## src/rtl/uart_rx_sampler_pkg.sv

```systemverilog
// uart_pkg: FSM states, divisor floor and register bit indices shared with the UART register block
package uart_pkg;
  typedef enum logic [2:0] {IDLE, START, DATA, STOP, BREAK} state_e;
  localparam int MIN_CPB = 4;
  localparam int CTRL_RX_EN = 0;
  localparam int STAT_BREAK = 1;
  localparam int STAT_RXVALID = 2;
endpackage

```

## src/rtl/uart_rx_sampler_if.sv

```systemverilog
// uart_rx_sampler_if: receive-side line, control and status signals between the sampler and the register block
interface uart_rx_sampler_if #(parameter int CPB_WIDTH = 32, parameter int CNT_WIDTH = 32);
  logic                 uart_rxd;
  logic                 uart_rx_en;
  logic [CPB_WIDTH-1:0] cycles_per_bit;
  logic                 uart_rx_valid;
  logic [7:0]           uart_rx_data;
  logic                 uart_rx_break;
  logic                 uart_rx_frame_err;
  logic [CNT_WIDTH-1:0] uart_rx_char_count;
  modport master (
    input  uart_rxd, uart_rx_en, cycles_per_bit,
    output uart_rx_valid, uart_rx_data, uart_rx_break, uart_rx_frame_err, uart_rx_char_count
  );
  modport slave (
    output uart_rxd, uart_rx_en, cycles_per_bit,
    input  uart_rx_valid, uart_rx_data, uart_rx_break, uart_rx_frame_err, uart_rx_char_count
  );
endinterface

```

## src/rtl/uart_rx_sampler_bit_sync.sv

```systemverilog
// bit_sync: two-flop synchroniser for an asynchronous input pin, with a selectable reset level
module bit_sync #(parameter logic RST_VAL = 1'b1) (
  input  logic clk,
  input  logic rst_n,
  input  logic d,
  output logic q
);
  logic s1_q, s2_q;
  always_ff @(posedge clk or negedge rst_n) begin
    if (!rst_n) begin
      s1_q <= RST_VAL;
      s2_q <= RST_VAL;
    end else begin
      s1_q <= d;
      s2_q <= s1_q;
    end
  end
  assign q = s2_q;
endmodule

```

## src/rtl/uart_rx_sampler.sv

```systemverilog
// uart_rx_sampler: 8N1 receive front end; mid-bit sampling, break/framing detection and character count
module uart_rx_sampler
  import uart_pkg::*;
#(
  parameter int DATA_BITS = 8,
  parameter int CPB_WIDTH = 32,
  parameter int CNT_WIDTH = 32
) (
  input logic clk,
  input logic resetn,
  uart_rx_sampler_if.master bus
);
  logic                 rxs, tick;
  state_e               state_q, state_d;
  logic [CPB_WIDTH-1:0] cpb_q, cpb_d, timer_q, timer_d, cpb_in;
  logic [3:0]           idx_q, idx_d;
  logic [DATA_BITS-1:0] shift_q, shift_d;
  logic [7:0]           data_q, data_d;
  logic                 valid_q, valid_d, brk_q, brk_d, ferr_q, ferr_d, armed_q, armed_d;
  logic [CNT_WIDTH-1:0] cnt_q, cnt_d;

  bit_sync #(.RST_VAL(1'b1)) u_sync (.clk(clk), .rst_n(resetn), .d(bus.uart_rxd), .q(rxs));

  assign cpb_in = bus.cycles_per_bit < CPB_WIDTH'(MIN_CPB) ? CPB_WIDTH'(MIN_CPB) : bus.cycles_per_bit;
  assign tick   = timer_q == '0;

  always_comb begin
    state_d = state_q;
    cpb_d   = cpb_q;
    timer_d = tick ? timer_q : timer_q - 1'b1;
    idx_d   = idx_q;
    shift_d = shift_q;
    data_d  = data_q;
    valid_d = 1'b0;
    ferr_d  = 1'b0;
    brk_d   = brk_q;
    cnt_d   = cnt_q;
    // a start is only honoured once the line has been seen idle-high since enable
    armed_d = bus.uart_rx_en & (armed_q | rxs);
    if (!bus.uart_rx_en) begin
      state_d = IDLE;
      brk_d   = 1'b0;
    end else begin
      case (state_q)
        IDLE: if (!rxs && armed_q) begin
          cpb_d   = cpb_in;
          timer_d = (cpb_in >> 1) - 1'b1;
          state_d = START;
        end
        START: if (tick) begin
          state_d = rxs ? IDLE : DATA;
          timer_d = cpb_q - 1'b1;
          idx_d   = '0;
        end
        DATA: if (tick) begin
          shift_d = {rxs, shift_q[DATA_BITS-1:1]};
          idx_d   = idx_q + 1'b1;
          timer_d = cpb_q - 1'b1;
          state_d = idx_q == 4'(DATA_BITS - 1) ? STOP : DATA;
        end
        STOP: if (tick) begin
          // a low stop bit always parks in BREAK so the low line cannot look like a new start
          state_d = rxs ? IDLE : BREAK;
          valid_d = rxs;
          data_d  = rxs ? 8'(shift_q) : data_q;
          cnt_d   = cnt_q + CNT_WIDTH'(rxs);
          brk_d   = !rxs && shift_q == '0;
          ferr_d  = !rxs && shift_q != '0;
        end
        BREAK: if (rxs) begin
          brk_d   = 1'b0;
          state_d = IDLE;
        end
        default: state_d = IDLE;
      endcase
    end
  end

  always_ff @(posedge clk or negedge resetn) begin
    if (!resetn) begin
      state_q <= IDLE;
      cpb_q   <= '0;
      timer_q <= '0;
      idx_q   <= '0;
      shift_q <= '0;
      data_q  <= '0;
      valid_q <= 1'b0;
      brk_q   <= 1'b0;
      ferr_q  <= 1'b0;
      armed_q <= 1'b0;
      cnt_q   <= '0;
    end else begin
      state_q <= state_d;
      cpb_q   <= cpb_d;
      timer_q <= timer_d;
      idx_q   <= idx_d;
      shift_q <= shift_d;
      data_q  <= data_d;
      valid_q <= valid_d;
      brk_q   <= brk_d;
      ferr_q  <= ferr_d;
      armed_q <= armed_d;
      cnt_q   <= cnt_d;
    end
  end

  assign bus.uart_rx_valid      = valid_q;
  assign bus.uart_rx_data       = data_q;
  assign bus.uart_rx_break      = brk_q;
  assign bus.uart_rx_frame_err  = ferr_q;
  assign bus.uart_rx_char_count = cnt_q;
endmodule

```

## src/flat_wrapper.sv

```systemverilog
// flat-port wrapper written by rule: the top's interface ports become plain ports
module uart_rx_sampler_flat import uart_pkg::*;
#(
  parameter int DATA_BITS = 8,
  parameter int CPB_WIDTH = 32,
  parameter int CNT_WIDTH = 32
)
  (clk, resetn, bus_uart_rxd, bus_uart_rx_en, bus_cycles_per_bit, bus_uart_rx_valid, bus_uart_rx_data, bus_uart_rx_break, bus_uart_rx_frame_err, bus_uart_rx_char_count);
  uart_rx_sampler_if #(.CPB_WIDTH(CPB_WIDTH), .CNT_WIDTH(CNT_WIDTH)) bus_i ();
  input logic clk;
  input logic resetn;
  input wire logic [$bits(bus_i.uart_rxd)-1:0] bus_uart_rxd;
  input wire logic [$bits(bus_i.uart_rx_en)-1:0] bus_uart_rx_en;
  input wire logic [$bits(bus_i.cycles_per_bit)-1:0] bus_cycles_per_bit;
  output wire logic [$bits(bus_i.uart_rx_valid)-1:0] bus_uart_rx_valid;
  output wire logic [$bits(bus_i.uart_rx_data)-1:0] bus_uart_rx_data;
  output wire logic [$bits(bus_i.uart_rx_break)-1:0] bus_uart_rx_break;
  output wire logic [$bits(bus_i.uart_rx_frame_err)-1:0] bus_uart_rx_frame_err;
  output wire logic [$bits(bus_i.uart_rx_char_count)-1:0] bus_uart_rx_char_count;
  assign bus_i.uart_rxd = bus_uart_rxd;
  assign bus_i.uart_rx_en = bus_uart_rx_en;
  assign bus_i.cycles_per_bit = bus_cycles_per_bit;
  assign bus_uart_rx_valid = bus_i.uart_rx_valid;
  assign bus_uart_rx_data = bus_i.uart_rx_data;
  assign bus_uart_rx_break = bus_i.uart_rx_break;
  assign bus_uart_rx_frame_err = bus_i.uart_rx_frame_err;
  assign bus_uart_rx_char_count = bus_i.uart_rx_char_count;
  uart_rx_sampler #(.DATA_BITS(DATA_BITS), .CPB_WIDTH(CPB_WIDTH), .CNT_WIDTH(CNT_WIDTH)) u_core (.clk(clk), .resetn(resetn), .bus(bus_i));
endmodule
```

## config.mk

```make
export PLATFORM = asap7
export DESIGN_NAME = uart_rx_sampler_flat
export DESIGN_NICKNAME = d
export VERILOG_FILES = /design/src/rtl/uart_rx_sampler_pkg.sv /design/src/rtl/uart_rx_sampler_if.sv /design/src/rtl/uart_rx_sampler_bit_sync.sv /design/src/rtl/uart_rx_sampler.sv /design/src/flat_wrapper.sv
export SDC_FILE = /design/constraint.sdc
export NUM_CORES = 1
export LEC_CHECK = 0
export BUFFER_PORTS_ARGS = -buffer_cell BUFx3_ASAP7_75t_R
export CORE_ASPECT_RATIO = 0.5
export CORE_MARGIN = 2
export CORE_UTILIZATION = 65
export CORNER = TC
export DETAILED_ROUTE_END_ITERATION = 10
export HOLD_SLACK_MARGIN = 5.0
export PLACE_DENSITY = 0.84
export SYNTH_ARGS = -nofsm -noshare
export SYNTH_HDL_FRONTEND = slang
export SYNTH_SLANG_ARGS = --single-unit
```

## constraint.sdc

```tcl
# times in ps, capacitances in fF
create_clock -name clk -period 1394 [get_ports clk]
set_clock_uncertainty 10 [all_clocks]
set_input_delay 278.8 -clock clk [delete_from_list [all_inputs] [get_ports clk]]
set_output_delay 278.8 -clock clk [all_outputs]
set_load 0.5 [all_outputs]
```

==> out/metrics.csv, run 1 <==
metric;value;unit
area of the multi-input gates;60.9;sq um
Seq cells post-synth;125;
CTS H-tree lvls;4;
Setup-failing EPs final;0;
Bufs and invs on worst path;2;
Routed WL per cell;2.29;microns
IO Pins;79;
Mapped Cells;784;
Hold Crit Class;reg2reg;
worst vdd ir;1.12;mV
relative slew slack;12.4;%
Routed Antenna Nets;0;
PwrDens;3340;nW/um^2
crit path DAT;657;ps
Worst Tran Pin Value;280;ps
vias in the first global route;7313;
Slowest cell on crit path;OR5x1;
sequential area share after synthesis;41.7;%
Vias/cell;7.91;
global placer's final weighted congestion;0.588;
Period minus WS final;606;ps
TritonCTS buffer count;17;
area grow syn2layout;15.6;%
Worst-Skew Late Latency;85;ps
Via Count;8364;
post-cts resize count;0;
setup TNS;0;ps
clock-pin slew of the registers on the worst-case setup and hold paths;15;ps
critical path launch point type;primary input;
setup bufs post-CTS;0;
Initial Util;66.4;%
most used cell, CP;OR5x1;
Reg area;47.4;sq um
RSZ-0062 raised after global routing;false;
Crit. End Element;flip-flop;
distinct cell type count after synthesis;31;
Total Wirelength;2.42;mm
area of the core;171;sq um
placement row count;34;
Total Nets Final;1015;
largest fanout on the critical path;15;
Top Family by Delay on Critical Path;simple AND/OR/NAND/NOR gates;
clk root buf;BUFx4;
hpwl dp;1.80;mm
die height;13.3;microns
ys async rst share;100;%
Crit path required time;1445;ps
Cell Area, Synth;114;sq um
drt first pass iters;4;
die width;22.7;microns
TritonCTS clock tree;done;
first-pass GRT wire length;3.78;mm
All-Layer GR Usage;9.59;%
yosys warns;1;
leading cell types in the layout, fill and taps excluded;125 x DFFASRHQNx1, 125 x TIEHIx1, 83 x XNOR2x2;
ys flop type;DFFASRHQNx1;
# fillers;879;
synthesized area per cell;0.145;sq um
cts hold-fix bufs;0;
maxcap violations;0;
static leakage;95.1;nW
Max Root-Sink Buffers;2;
Final Util;76.7;%
largest net degree at the start of global routing;79;
Tcrit/Tclk final;43.5;%
status;completed;
final slew viol count;0;
die area;303;sq um
Iter 0 DRT Violations;297;
Fmax achieved;1.65;GHz
ratio of cells with drive above 1 in the final layout;29.0;%
final hold vios;0;
critical path class;in2reg;
total gr overflow;0;
I/O Buffers;78;
Sinks on Clock Net;125;
Antenna Cells;0;
CP Cell Sequence;BUFx3 > INVx1 > OR4x1 > OR5x1 > OR5x1 > OR5x1 > OR4x1 > XNOR2x2;
crit-path max cell delay;78;ps
DRC violations left;0;
## cells in the mapped netlist (21+ instances only)
cell	instances	area [sq um]
OR4x1	23	2.35
XNOR2x2	83	13.3
OA21x2	23	2.35
AND3x1	45	3.94
AO21x1	74	6.47
AND4x1	22	2.25
NAND2x1	33	2.89
AOI21x1	21	2.45
DFFASRHQNx1	125	47.4
OR3x1	30	2.62
AND5x1	21	2.45
AND2x2	36	3.15
NOR2x1	47	4.11
INVx1	72	3.15
BUFx2	27	1.97
## registers in the layout, indices dropped and copies added, names as in the netlist
signal	cells
u_core.shift_q	8
u_core.bus.uart_rx_break	1
u_core.u_sync.s1_q	1
u_core.bus.uart_rx_valid	1
u_core.idx_q	4
u_core.bus.uart_rx_char_count	32
u_core.state_q	3
u_core.bus.uart_rx_data	8
u_core.bus.uart_rx_frame_err	1
u_core.armed_q	1
u_core.timer_q	32
u_core.cpb_q	32
u_core.u_sync.q	1
## final timing paths
path | end | cells after the start | from | slack (ps)
setup / recovery | u_core.bus.uart_rx_char_count[28]$_DFFE_PN0P_ | 8 | bus_uart_rx_en | 788
hold / removal | u_core.u_sync.q$_DFF_PN1_ | 1 | u_core.u_sync.s1_q$_DFF_PN1_ | 37
setup reg to reg | u_core.bus.uart_rx_char_count[28]$_DFFE_PN0P_ | 7 | u_core.bus.uart_rx_char_count[0]$_DFFE_PN0P_ | 891
hold reg to reg | u_core.u_sync.q$_DFF_PN1_ | 1 | u_core.u_sync.s1_q$_DFF_PN1_ | 37
max in group asynchronous | u_core.bus.uart_rx_char_count[18]$_DFFE_PN0P_ | 2 | resetn | 988
min in group asynchronous | u_core.bus.uart_rx_char_count[24]$_DFFE_PN0P_ | 1 | resetn | 214
## power by group
part           total (mW)  switching [mW]  internal [mW]
Combinational       0.156          0.0686         0.0872
Clock               0.117          0.0426         0.0742
Sequential          0.165          0.0387          0.126
## worst reg2reg max path: stages, from the launching register on
cell	delay (ps)
DFFASRHQNx1	75
OR4x1	54
OR5x1	58
OR5x1	60
OR5x1	72
OR5x1	79
OR4x1	47
XNOR2x2	30
## cells by family (layout without fill, tap and decap cells)
kind of cell | after synthesis | after routing | synth area share, %
compound gates | 173 | 173 | 16.3
flops | 125 | 125 | 41.7
buf+inv | 100 | 182 | 4.58
simple gates | 294 | 294 | 24.4
xor+xnor | 91 | 91 | 12.9
other cells | 1 | 125 | 0.0385
## routing by layer
metal	part of all wire [%]	routed length (microns)	GRT usage, %	vias to the layer above
M7	0	0	0	-
M6	0	0	0	0
M5	2.2	53	2.06	2
M4	16	384	3.24	67
M3	46	1110	17.6	681
M2	36	868	24.2	4594
M1	-	-	-	3020
## stage by stage
step                      cells  setup WS, ps  total power [mW]  hold WS, ps  area (sq um)
after floorplan             908           769             0.298         36.6           119
after global placement     1028           714             0.317         36.8           126
after detailed placement   1028           708             0.320         37.6           126
after CTS                  1058           789             0.436         37.3           131
after global routing       1058           783             0.451         38.8           131
final                      1058           788             0.438         37.3           131
## area by class of cell
type | instances | area share, %
tap | 68 | 1.51
inverter | 72 | 2.40
clock buffer | 27 | 3.87
multi-input combinational | 558 | 46.4
sequential | 125 | 36.1
clock inverter | 3 | 0.189
tie | 125 | 4.17
timing repair buffer | 80 | 5.33
No activity file was read; power rests on OpenSTA's default activity.
==> run 2, diff against run 1 <==
- CORE_UTILIZATION: 65 -> 55
- PLACE_DENSITY: 0.84 -> 0.75
- clock period: 1394 -> 546 ps (I/O delays scaled with it)
==> out/metrics.csv, run 2 (synthesized netlist as in run 1, its figures left out) <==
metric;value;unit;change
Crit. End Element;flip-flop;;
fin area;132;sq um;+0.61%
first-pass GRT wire length;3.77;mm;-0.32%
Total Nets Final;1024;;+0.89%
crit path DAT;556;ps;-101 ps
post-cts resize count;0;;unchanged
Max Root-Sink Buffers;2;;unchanged
placed insts;1043;;+1.5%
post-place instance area;127;sq um;+0.90%
Hold Crit Class;in2reg;;
TritonCTS buffer count;17;;unchanged
Routed Antenna Nets;0;;unchanged
setup TNS;0;ps;unchanged
Period minus WS final;502;ps;
final hold vios;0;;unchanged
critical path launch point type;flip-flop;;
final non-filler cell total;1072;;+1.3%
RSZ-0062 raised after global routing;false;;
I/O Buffers;78;;unchanged
worst vdd ir;2.53;mV;+130%
relative slew slack;55.8;%;+43 points
R2R setup slack;44;ps;-846 ps
vias in the first global route;7223;;-1.2%
Routed WL per cell;2.28;microns;-0.45%
leading cell types in the layout, fill and taps excluded;125 x DFFASRHQNx1, 125 x TIEHIx1, 86 x BUFx3;;
Total Wirelength;2.44;mm;+0.87%
Worst-Skew Late Latency;84;ps;about the same
IO Pins;79;;unchanged
TritonCTS clock tree;done;;
Worst Tran Pin Value;141;ps;-139 ps
Fmax achieved;1.99;GHz;
status;completed;;
Crit path required time;600;ps;-845 ps
clk root buf;BUFx4;;
area grow syn2layout;16.3;%;
setup bufs post-CTS;0;;unchanged
hold slack final;15.3;ps;-22.0 ps
Final Util;65.3;%;-11 points
critical path class;reg2reg;;
Sinks on Clock Net;125;;unchanged
total gr overflow;0;;unchanged
Iter 0 DRT Violations;255;;-14%
clock-pin slew of the registers on the worst-case setup and hold paths;15;ps;about the same
die area;344;sq um;+14%
die height;14.2;microns;+6.1%
Antenna Cells;0;;unchanged
hpwl dp;1.86;mm;+3.2%
global placer's final weighted congestion;0.582;;-0.94%
ratio of cells with drive above 1 in the final layout;29.6;%;+0.57 points
Vias/cell;7.74;;-2.1%
die width;24.3;microns;+7.2%
cts hold-fix bufs;0;;unchanged
Via Count;8294;;-0.84%
final slew viol count;0;;unchanged
placement row count;37;;+8.8%
largest fanout on the critical path;8;;-7
PwrDens;8390;nW/um^2;+150%
All-Layer GR Usage;8.50;%;-1.1 points
static leakage;96.5;nW;+1.4%
Initial Util;56.1;%;-10 points
DRC violations left;0;;unchanged
Tcrit/Tclk final;91.9;%;
drt first pass iters;4;;unchanged
CTS H-tree lvls;4;;unchanged
maxcap violations;0;;unchanged
area of the core;202;sq um;+18%
largest net degree at the start of global routing;60;;-24%
Setup-failing EPs final;0;;unchanged
run 2: changes by cell type in the layout (fill, tap and decap cells not counted), sizes merged:
cell / before / now
INV: 75 / 76
BUF: 107 / 114
run 2: final timing paths:
check | start | endpoint | cells past startpoint
worst max-delay path | u_core.bus.uart_rx_char_count[0]$_DFFE_PN0P_ | u_core.bus.uart_rx_char_count[28]$_DFFE_PN0P_ | 7
worst min-delay path | bus_uart_rxd | u_core.u_sync.s1_q$_DFF_PN1_ | 1
worst max register to register | u_core.bus.uart_rx_char_count[0]$_DFFE_PN0P_ | u_core.bus.uart_rx_char_count[28]$_DFFE_PN0P_ | 7
worst min register to register | u_core.u_sync.s1_q$_DFF_PN1_ | u_core.u_sync.q$_DFF_PN1_ | 1
max in group asynchronous | resetn | u_core.cpb_q[12]$_DFFE_PN0P_ | 2
min in group asynchronous | resetn | u_core.bus.uart_rx_char_count[25]$_DFFE_PN0P_ | 1
run 2: through the flow:
stage | power (mW) | setup WS [ps]
2_1_floorplan | 0.760 | 74.6
3_3_place_gp | 0.816 | 54.7
3_5_place_dp | 0.822 | 45.4
4_1_cts | 1.11 | 44.6
5_1_grt | 1.14 | 35.2
6_report | 1.11 | 44.2
run 2: worst max-delay path, stage by stage (launching register included):
cell and delay (ps):
DFFASRHQNx1 74, OR4x1 53, OR5x1 57, OR5x1 59
OR5x1 70, OR5x1 78, OR4x1 47, XNOR2x2 30
run 2: report_power, final:
part           internal, mW  switching (mW)  total [mW]
Combinational         0.227           0.180       0.407
Sequential            0.323          0.0950       0.418
Clock                 0.177           0.106       0.283
run 2: final cells by class:
class,instances,area [sq um]
fill,1073,70.3
multi-input combinational,558,60.9
inverter,72,3.15
sequential,125,47.4
clock inverter,4,0.306
tie,125,5.47
tap,74,2.16
timing repair buffer,89,7.96
clock buffer,25,4.68
run 2: routing by layer:
layer / GRT usage [%] / wire length, microns
M2: 21.1 / 938
M3: 15.8 / 1120
M4: 2.61 / 312
M5: 2.15 / 70
M6: 0 / 0
M7: 0 / 0
